$ cat src/rtl/piso_serial_tx.sv
// Parallel-in/serial-out link transmitter: bit 0 of a word appears on sdo the cycle after accept, done pulses after the last bit.
// No queueing: ready is low from accept until the cycle after done; stall freezes the shift in place.
module piso_serial_tx #(
   parameter int WIDTH      = 8,
   parameter bit LSB_FIRST  = 1'b1,
   parameter bit IDLE_LEVEL = 1'b1
) (
   input  logic                       clk,
   input  logic                       reset,
   input  logic [WIDTH-1:0]           data,
   input  logic                       valid,
   output logic                       ready,
   input  logic                       stall,
   output logic                       sdo,
   output logic                       bit_valid,
   output logic                       busy,
   output logic                       done,
   output logic [$clog2(WIDTH+1)-1:0] bits_left
);

   localparam int CW = $clog2(WIDTH+1);

   typedef enum logic [1:0] {
      ST_IDLE,
      ST_SHIFT,
      ST_DONE
   } state_t;

   state_t           state, state_nxt;
   logic [WIDTH-1:0] shreg, shreg_nxt;
   logic [CW-1:0]    cnt_nxt;

   always_ff @(posedge clk or posedge reset) begin
      if (reset) begin
         state     <= ST_IDLE;
         shreg     <= '0;
         bits_left <= '0;
      end else begin
         state     <= state_nxt;
         shreg     <= shreg_nxt;
         bits_left <= cnt_nxt;
      end
   end

   always_comb begin
      state_nxt = state;
      shreg_nxt = shreg;
      cnt_nxt   = bits_left;
      ready     = 1'b0;
      bit_valid = 1'b0;
      busy      = 1'b1;
      done      = 1'b0;
      sdo       = IDLE_LEVEL;
      case (state)
         ST_IDLE: begin
            ready = 1'b1;
            busy  = 1'b0;
            if (valid) begin
               shreg_nxt = data;
               cnt_nxt   = CW'(WIDTH);
               state_nxt = ST_SHIFT;
            end
         end
         ST_SHIFT: begin
            bit_valid = 1'b1;
            sdo       = LSB_FIRST ? shreg[0] : shreg[WIDTH-1];
            // stall freezes register, count and state together
            if (!stall) begin
               shreg_nxt = LSB_FIRST ? (shreg >> 1) : (shreg << 1);
               cnt_nxt   = bits_left - CW'(1);
               if (bits_left == CW'(1)) begin
                  state_nxt = ST_DONE;
               end
            end
         end
         ST_DONE: begin
            done      = 1'b1;
            state_nxt = ST_IDLE;
         end
         default: begin
            state_nxt = ST_IDLE;
         end
      endcase
   end

endmodule
$ cat config.mk
export PLATFORM = ihp-sg13g2
export DESIGN_NAME = piso_serial_tx
export DESIGN_NICKNAME = d
export VERILOG_FILES = /design/src/rtl/piso_serial_tx.sv
export SDC_FILE = /design/constraint.sdc
export NUM_CORES = 1
export LEC_CHECK = 0
export ABC_CLOCK_PERIOD_IN_PS = 2200
export BUFFER_PORTS_ARGS = -buffer_cell sg13g2_buf_1
export CAP_MARGIN = 10
export CORE_AREA = 35 35 98 101
export DETAILED_ROUTE_END_ITERATION = 16
export DIE_AREA = 0 0 133 136
export GPL_TIMING_DRIVEN = 0
export PLACE_DENSITY = 0.57
export SYNTH_ARGS = -nofsm -noshare
export SYNTH_HDL_FRONTEND = slang
export SYNTH_SLANG_ARGS = --single-unit
$ cat constraint.sdc
create_clock -name clk -period 2.2 [get_ports clk]
set_input_delay 0.22 -clock clk [delete_from_list [all_inputs] [get_ports clk]]
set_output_delay 0.22 -clock clk [all_outputs]
set_load 0.05 [all_outputs]
==> flow_summary.toml, run 1 <==
[clocking]
hold_buffers = 0
cts_made_buffers = 3
cts_max_level = 1
cts.clk_slew.worst_paths_ns = 0.08
numClockSinks = 14
root_buffer = "buf_2"
post-cts-setup-buffer-count = 0
clock_latency_ns = 0.18
tritoncts = "built"
clk_path_buf_depth = 2
postCtsResizedCells = 0

[floorplan]
dieWidth_um = 133
num_io_pins = 21
start_util = 0.362
nWellTaps = 0
dieArea_um2 = 18100
core_um2 = 3800
die-height_um = 136
fp-row-count = 16

[timing]
finalClockSkew_ns = 0.00481
setup_viol = 0
finalHoldViolations = 0
max_freq_mhz = 658
rsz0062_at_grt = "false"
tightest_slew_ns = 0.320
max_slew_margin = 0.872
post-route-min-period_ns = 1.52
drv_fanout = 0
drv_slew = 0
fin_crit_sh = 0.691
setup_tns_ns = 0
whs_ns = 0.198

[placed_design]
portBuffers = 20
hpwl_um = 2250
place_congestion = 0.496

[finish]
nFillCells = 244
area_growth_pct = 15.7
layout-drive-gt1-share = 0.0918
layout.nets = 112
diodes = 0

[global_route]
metal3_usage = 0.0319
track_usage = 0.0221
grt_pass1_wl_um = 4260
grt_pass1_vias = 636
grt-ovfl-total = 0
grt_max_degree = 9
antenna_found_initial = 0
grt_util_metal4 = 0
metal2_usage = 0.0598
top_usage_layer = "Metal2"

[synthesis]
synth_area_leaders = "dfrbpq_1, mux2_1, o21ai_1"
synth_top_area_frac = 0.499
yosys_register_bits = 14
synth.cell_area_um2 = 1380
synthFlopType = "dfrbpq_1"
synthCells = 69
syn_nets = 81
synth.largest_area_cell = "dfrbpq_1"
syn_avg_cell_area_um2 = 19.9
synth_cell_types = 20
synth_seq_area_share = 0.499
synthTopCellsByCount = "dfrbpq_1, mux2_1, inv_1"
yosysWarnings = 1

[critical_path]
rr_worst_depth = 7
crit_fanout = 8
path_class = "reg2out"
cp-start-kind = "flip-flop"
arrival_ns = 1.30
cp_data_required_time_ns = 1.98
endpoint_kind = "output port"

[pwr]
seq_power_share = 0.478
leakage_nw = 145
switching_power_uw = 364
p_sw_frac = 0.333
power_density_nw_per_um2 = 687
p_comb_frac = 0.451
p_int_uw = 730
vdd_ir_drop_max_uv = 2330
clkPwrFrac = 0.072

[route]
avgRoutedWirePerCell_um = 27.9
vias = 559
dr.pass1.iters = 4
drt_iter0_drc = 37
drcViolationCount = 0
postRouteAntennaNets = 0
avgViaCountPerCell = 5.70
finalWirelength_um = 2730

[hold_path]
min-delay-path-class = "in2reg"
hold_depth = 3

[status]
status = "finished clean"

[flow_run]
cap_violations = 0
[worst paths after layout]
| check | from | to | slack, ns |
|---|---|---|---|
| worst max-delay path | state[1]$_DFFE_PP0P_ | bit_valid | 0.68 |
| worst min-delay path | data[7] | shreg[7]$_DFFE_PP0P_ | 0.20 |
| worst max register to register | state[1]$_DFFE_PP0P_ | shreg[1]$_DFFE_PP0P_ | 0.92 |
| worst min register to register | shreg[7]$_DFFE_PP0P_ | shreg[7]$_DFFE_PP0P_ | 0.31 |
| max in group asynchronous | reset | shreg[4]$_DFFE_PP0P_ | 1.45 |
| min in group asynchronous | reset | bits_left[3]$_DFFE_PP0P_ | 0.45 |
[cell families (layout without fill, tap and decap cells)]
kind of cell / after synthesis / after routing / share of synthesized area
AOI/OAI and AO/OA: 10 / 10 / 0.0739
buffers and inverters: 10 / 39 / 0.0950
DFF: 14 / 14 / 0.499
muxes: 14 / 14 / 0.185
and+or+nand+nor: 21 / 21 / 0.148
[cell type report]
class	count	area (um2)	share of cell area
clock buffer	3	27.2	0.0171
sequential	14	686	0.431
inverter	7	38.1	0.0239
multi-input combinational	45	559	0.351
buffer	3	92.5	0.0582
timing repair buffer	26	189	0.119
[power groups by stage]
stage          registers (mW)  logic, mW  clock network (mW)
6_report                0.522      0.493              0.0784
5_1_grt                 0.528      0.534              0.0872
4_1_cts                 0.522      0.506              0.0794
3_5_place_dp            0.529      0.503                   0
3_3_place_gp            0.527      0.485                   0
2_1_floorplan           0.574      0.346                   0
[sequential cells by signal, summed over array words and instances (netlist names)]
signal,flops
bits_left,4
shreg,8
state,2
[placed cells by master (no fill, tap or decap), drive strengths merged]
| master | instances |
|---|---|
| a21oi | 3 |
| a221oi | 1 |
| and2 | 3 |
| buf | 32 |
| dfrbpq | 14 |
| inv | 7 |
| mux2 | 14 |
| nand2b | 3 |
| nand3 | 2 |
| nand3b | 1 |
| nor2 | 2 |
| nor2b | 1 |
| nor3 | 1 |
| nor4 | 3 |
| o21ai | 6 |
| or2 | 5 |
[per-stage QoR]
step / total power [mW] / area, um2 / setup slack [ns] / instances / utilization
5_1_grt: 1.15 / 1590 / 0.528 / 98 / 0.418
3_5_place_dp: 1.03 / 1560 / 0.864 / 95 / 0.411
4_1_cts: 1.11 / 1590 / 0.641 / 98 / 0.418
6_report: 1.09 / 1590 / 0.680 / 98 / 0.418
2_1_floorplan: 0.919 / 1380 / 1.21 / 69 / -
3_3_place_gp: 1.01 / 1520 / 1.21 / 89 / 0.400
[routing by layer]
metal   up-vias  wire (um)
Metal1      306          -
Metal2      247       1420
Metal3        6       1190
Metal4        0        122
Metal5        -          0
[worst max-delay path, stage by stage (launching register included)]
cell and delay (ns):
dfrbpq_1 0.20, buf_8 0.08, buf_1 0.13, nand2b_2 0.16, buf_8 0.10, buf_1 0.16
inv_1 0.07, buf_1 0.22
Power figures use the tool's default switching activity.
==> run 2, diff against run 1 <==
--- a/config.mk
+++ b/config.mk
@@ -5,14 +5,14 @@
 export SDC_FILE = /design/constraint.sdc
 export NUM_CORES = 1
 export LEC_CHECK = 0
-export ABC_CLOCK_PERIOD_IN_PS = 2200
+export ABC_CLOCK_PERIOD_IN_PS = 1200
 export BUFFER_PORTS_ARGS = -buffer_cell sg13g2_buf_1
 export CAP_MARGIN = 10
 export CORE_AREA = 35 35 98 101
 export DETAILED_ROUTE_END_ITERATION = 16
 export DIE_AREA = 0 0 133 136
 export GPL_TIMING_DRIVEN = 0
-export PLACE_DENSITY = 0.57
+export PLACE_DENSITY = 0.59
 export SYNTH_ARGS = -nofsm -noshare
 export SYNTH_HDL_FRONTEND = slang
 export SYNTH_SLANG_ARGS = --single-unit
==> constraint.sdc (replaced) <==
create_clock -name clk -period 1.2 [get_ports clk]
set_input_delay 0.12 -clock clk [delete_from_list [all_inputs] [get_ports clk]]
set_output_delay 0.12 -clock clk [all_outputs]
set_load 0.05 [all_outputs]
==> run 2 against run 1 <==
Hold slack got worse by 0.088 ns. Die area did not move. Non-clock buffer count rose by 1. Total power rose by 91%. Highest routed layer unchanged.
==> flow_summary.toml, run 2 (same netlist as run 1, synthesis figures left out) <==
[hold_path]
min-delay-path-class = "in2reg"

[placed_design]
place_congestion = 0.501
placedCellCount = 95
portBuffers = 20
hpwl_um = 2300

[floorplan]
dieWidth_um = 133
nWellTaps = 0
dieArea_um2 = 18100
start_util = 0.362
core_um2 = 3800
num_io_pins = 21
fp-row-count = 16
die-height_um = 136

[clocking]
root_buffer = "buf_2"
clock_latency_ns = 0.18
cts.clk_slew.worst_paths_ns = 0.08
clk_path_buf_depth = 2
cts_max_level = 1
numClockSinks = 14
hold_buffers = 0
cts_made_buffers = 3
tritoncts = "built"

[finish]
nFillCells = 240
regArea_um2 = 689
top_register = "shreg"
layout.nets = 113
layout-drive-gt1-share = 0.182
largest_reg_flops = 8
reg.largest.list = "shreg x8, bits_left x4, state x2"
final_common_cell = "buf_1"
area_growth_pct = 19.3
fin_cells = 99
final_cell_mix = "buf_1, mux2_1, dfrbpq_1"
diodes = 0
final_core_util = 0.431
multi_input_area_um2 = 559

[critical_path]
cp_data_required_time_ns = 1.08
crit_fanout = 8
rr_worst_depth = 6
cp-start-kind = "flip-flop"
arrival_ns = 0.97
cp_common_cell = "buf_8"
r2r-end = "shreg[3]$_DFFE_PP0P_"
reg2reg_from = "state[0]$_DFFE_PP0P_"
r2r_slack_ns = 0.14
critPathLaunch = "state[1]$_DFFE_PP0P_"
crit_slowest_cell = "dfrbpq_2"
cp-endpoint = "bit_valid"
critPathMaxStageDelay_ns = 0.20
worstPathCellList = "buf_8, buf_4, nand2b_2, buf_8, buf_4, inv_2, buf_8"
path_class = "reg2out"
endpoint_kind = "output port"

[flow_run]
cap_violations = 0

[global_route]
grt_pass1_wl_um = 4260
track_usage = 0.0220
grt_max_degree = 9
grt_pass1_vias = 609
antenna_found_initial = 0
grt-ovfl-total = 0

[pwr]
leakage_nw = 143
power_density_nw_per_um2 = 1270
vdd_ir_drop_max_uv = 3950

[route]
postRouteAntennaNets = 0
avgViaCountPerCell = 5.71
vias = 565
dr.pass1.iters = 4
drcViolationCount = 0
drt_iter0_drc = 16
avgRoutedWirePerCell_um = 28.5
finalWirelength_um = 2820

[timing]
whs_ns = 0.110
drv_slew = 0
max_slew_margin = 0.886
finalHoldViolations = 0
max_freq_mhz = 916
post-route-min-period_ns = 1.09
fin_crit_sh = 0.910
finalClockSkew_ns = 0.00665
rsz0062_at_grt = "false"
drv_fanout = 0
tightest_slew_ns = 0.286
setup_viol = 0

[status]
status = "finished clean"
-- run 2: repair_timing --
action | CTS | global route
endpoints found under the setup margin | 8 | 6
resized for setup | 9 | 4
setup buffers | 0 | 1
hold endpoints to repair | 0 | 0
-- run 2: area by class of cell --
cell class / instances / area share
timing repair buffer: 27 / 0.142
buffer: 3 / 0.0564
inverter: 7 / 0.0243
clock buffer: 3 / 0.0166
multi-input combinational: 45 / 0.341
sequential: 14 / 0.420
-- run 2: routing by layer --
layer | vias to the layer above | track usage | wire [um]
Metal1 | 309 | - | -
Metal2 | 249 | 0.0469 | 1240
Metal3 | 7 | 0.0416 | 1560
Metal4 | 0 | 0 | 26
Metal5 | - | 0 | 0
-- run 2: where the power goes --
| part | switching (mW) | total, mW | internal [mW] |
|---|---|---|---|
| logic | 0.505 | 0.980 | 0.475 |
| registers | 0.0920 | 0.965 | 0.873 |
| clock network | 0.0905 | 0.141 | 0.0504 |
-- run 2: through the flow --
step	total power [mW]	instance area, um2	TNS [ns]	setup slack (ns)
after detailed placement	1.90	1560	-0.413	-0.0786
after global routing	2.19	1640	0	0.0198
final	2.09	1640	0	0.108
after global placement	1.86	1520	0	0.252
after CTS	2.09	1620	0	0.00281
after floorplan	1.69	1380	0	0.206
-- run 2: worst min-delay path by stage --
stage          cells after the start  slack [ns]                   end                  from
2_1_floorplan                      2        0.22  shreg[7]$_DFFE_PP0P_                 valid
3_3_place_gp                       2        0.29  shreg[7]$_DFFE_PP0P_  shreg[7]$_DFFE_PP0P_
3_5_place_dp                       2        0.29  shreg[7]$_DFFE_PP0P_  shreg[7]$_DFFE_PP0P_
4_1_cts                            3        0.11  shreg[7]$_DFFE_PP0P_               data[7]
5_1_grt                            3        0.12  shreg[7]$_DFFE_PP0P_               data[7]
6_report                           3        0.11  shreg[7]$_DFFE_PP0P_               data[7]
-- run 2: worst max-delay path, delay by kind of cell, from the launching register on --
| kind | cells | cell delay (ns) |
|---|---|---|
| and+or+nand+nor | 1 | 0.12 |
| DFF | 1 | 0.20 |
| buffers and inverters | 6 | 0.49 |
==> run 3, diff against run 2 <==
--- a/config.mk
+++ b/config.mk
@@ -5,6 +5,7 @@
 export SDC_FILE = /design/constraint.sdc
 export NUM_CORES = 1
 export LEC_CHECK = 0
+export ABC_AREA = 0
 export ABC_CLOCK_PERIOD_IN_PS = 1200
 export BUFFER_PORTS_ARGS = -buffer_cell sg13g2_buf_1
 export CAP_MARGIN = 10
@@ -13,6 +14,8 @@
 export DIE_AREA = 0 0 133 136
 export GPL_TIMING_DRIVEN = 0
 export PLACE_DENSITY = 0.59
+export REMOVE_ABC_BUFFERS = 1
+export SETUP_SLACK_MARGIN = 0.5
 export SYNTH_ARGS = -nofsm -noshare
 export SYNTH_HDL_FRONTEND = slang
 export SYNTH_SLANG_ARGS = --single-unit
==> run 3 against run 2 <==
Clock-buffer cell count unchanged. Fmax rose by 9.7%. Final cell count up 13%. Clock power rose by 4%. Critical endpoint is now sdo. First-iteration DRC count up 75%. Sequential power grew 2.2%. Sequential cell count did not move. Wire length grew 9.7%. Clock skew down 0.0056 ns. Design area is 17% higher.
==> flow_summary.toml, run 3 (same netlist as run 1, synthesis figures left out) <==
[status]
status = "finished clean"

[finish]
diodes = 0
fin_area_um2 = 1910
reg.largest.list = "shreg x8, bits_left x4, state x2"
final_cell_mix = "buf_1, mux2_1, buf_8, dfrbpq_1, o21ai_1"
layout.nets = 126
layout-drive-gt1-share = 0.304
area_growth_pct = 39.2
final_core_util = 0.503
top_register = "shreg"
largest_reg_flops = 8
final_common_cell = "buf_1"

[critical_path]
crit_slowest_cell = "dfrbpq_2"
path_class = "reg2out"
worstPathCellList = "buf_8, nand2b_2, buf_8, or2_1, buf_8"
crit_buf_inv = 3
crit_fanout = 4
cp-start-kind = "flip-flop"
cp_common_cell = "buf_8"
arrival_ns = 0.88
critPathMaxStageDelay_ns = 0.22
cp_data_required_time_ns = 1.08
crit_family = "buffers and inverters"
endpoint_kind = "output port"

[clocking]
clk_path_buf_depth = 2
clock_latency_ns = 0.17
root_buffer = "buf_2"
cts_max_level = 1
numClockSinks = 14
cts.clk_slew.worst_paths_ns = 0.08
tritoncts = "built"
cts_made_buffers = 3
hold_buffers = 0

[global_route]
grt_pass1_wl_um = 4720
grt_pass1_vias = 689
track_usage = 0.0241
grt_max_degree = 9
grt-ovfl-total = 0
antenna_found_initial = 0

[timing]
drv_slew = 0
max_freq_mhz = 1000
post-route-min-period_ns = 0.995
whs_ns = 0.0989
rsz0062_at_grt = "true"
setup_viol = 0
drv_fanout = 0
max_slew_margin = 0.903
finalClockSkew_ns = 0.00101
finalHoldViolations = 0
setup_tns_ns = 0
fin_crit_sh = 0.830
tightest_slew_ns = 0.244

[route]
drcViolationCount = 0
avgRoutedWirePerCell_um = 27.7
postRouteAntennaNets = 0
wl_metal2_um = 1630
routed-wl-metal4_um = 19
vias = 617
dr.pass1.iters = 3
avgViaCountPerCell = 5.51
finalWirelength_um = 3100
metal3_length_um = 1450
drt_iter0_drc = 28

[floorplan]
nWellTaps = 0
core_um2 = 3800
fp-row-count = 16
die-height_um = 136
num_io_pins = 21
start_util = 0.362
dieArea_um2 = 18100
dieWidth_um = 133

[pwr]
vdd_ir_drop_max_uv = 7300
power_mw = 2.39
leakage_nw = 132
power_density_nw_per_um2 = 1250

[placed_design]
portBuffers = 20
place_congestion = 0.504
placed_cell_area_um2 = 1470
hpwl_um = 2250

[hold_path]
min-delay-path-class = "in2reg"

[flow_run]
cap_violations = 0
## run 3: cell types whose count changed in the layout (fill, tap and decap cells not counted), moves of 3 or more
cell and delta:
buf_1 +3, dfrbpq_2 +3, dfrbpq_1 -3, buf_4 +3
buf_8 +10
## run 3: per-stage QoR
stage / worst slack [ns] / std cells
2_1_floorplan: 0.232 / 66
3_3_place_gp: 0.198 / 86
3_5_place_dp: 0.0322 / 92
4_1_cts: 0.190 / 107
5_1_grt: 0.155 / 112
6_report: 0.205 / 112
## run 3: repair_timing
item,4_1_cts,5_1_grt
gates resized for setup,48,7
pin swaps,6,5
setup endpoints to repair,23,23
setup buffers,12,5
## run 3: final timing paths
| kind | startpoint | end | slack (ns) | cells past startpoint |
|---|---|---|---|---|
| min in group asynchronous | reset | shreg[1]$_DFFE_PP0P_ | 0.36 | 3 |
| worst max register to register | state[1]$_DFFE_PP0P_ | shreg[4]$_DFFE_PP0P_ | 0.21 | 7 |
| worst max-delay path | state[1]$_DFFE_PP0P_ | sdo | 0.20 | 5 |
| max in group asynchronous | reset | bits_left[0]$_DFFE_PP0P_ | 0.75 | 3 |
| worst min register to register | state[0]$_DFFE_PP0P_ | state[0]$_DFFE_PP0P_ | 0.30 | 1 |
| worst min-delay path | data[7] | shreg[7]$_DFFE_PP0P_ | 0.1 | 3 |
## run 3: per-layer routing
metal | share of wire | GRT usage | vias to the layer above
Metal5 | 0 | 0 | -
Metal2 | 0.52 | 0.0555 | 276
Metal4 | 0.0061 | 0 | 0
Metal1 | - | - | 335
Metal3 | 0.47 | 0.0424 | 6
## run 3: area by class of cell
| cell class | instances | area, um2 |
|---|---|---|
| Inverter | 7 | 49.0 |
| Clock buffer | 3 | 27.2 |
| Timing Repair Buffer | 43 | 562 |
| Sequential cell | 14 | 695 |
| Fill cell | 227 | 1890 |
| Multi-Input combinational cell | 45 | 581 |
## run 3: worst min-delay path: cells and delay by family
kind	cells	cell delay, ns
buffers and inverters	1	0.05
AO/OA/AOI/OAI	1	0.04
AND/OR/NAND/NOR	1	0.04
## run 3: power by group
group	switching (mW)	internal, mW
Sequential	0.105	0.881
Clock	0.0954	0.0506
Combinational	0.548	0.712
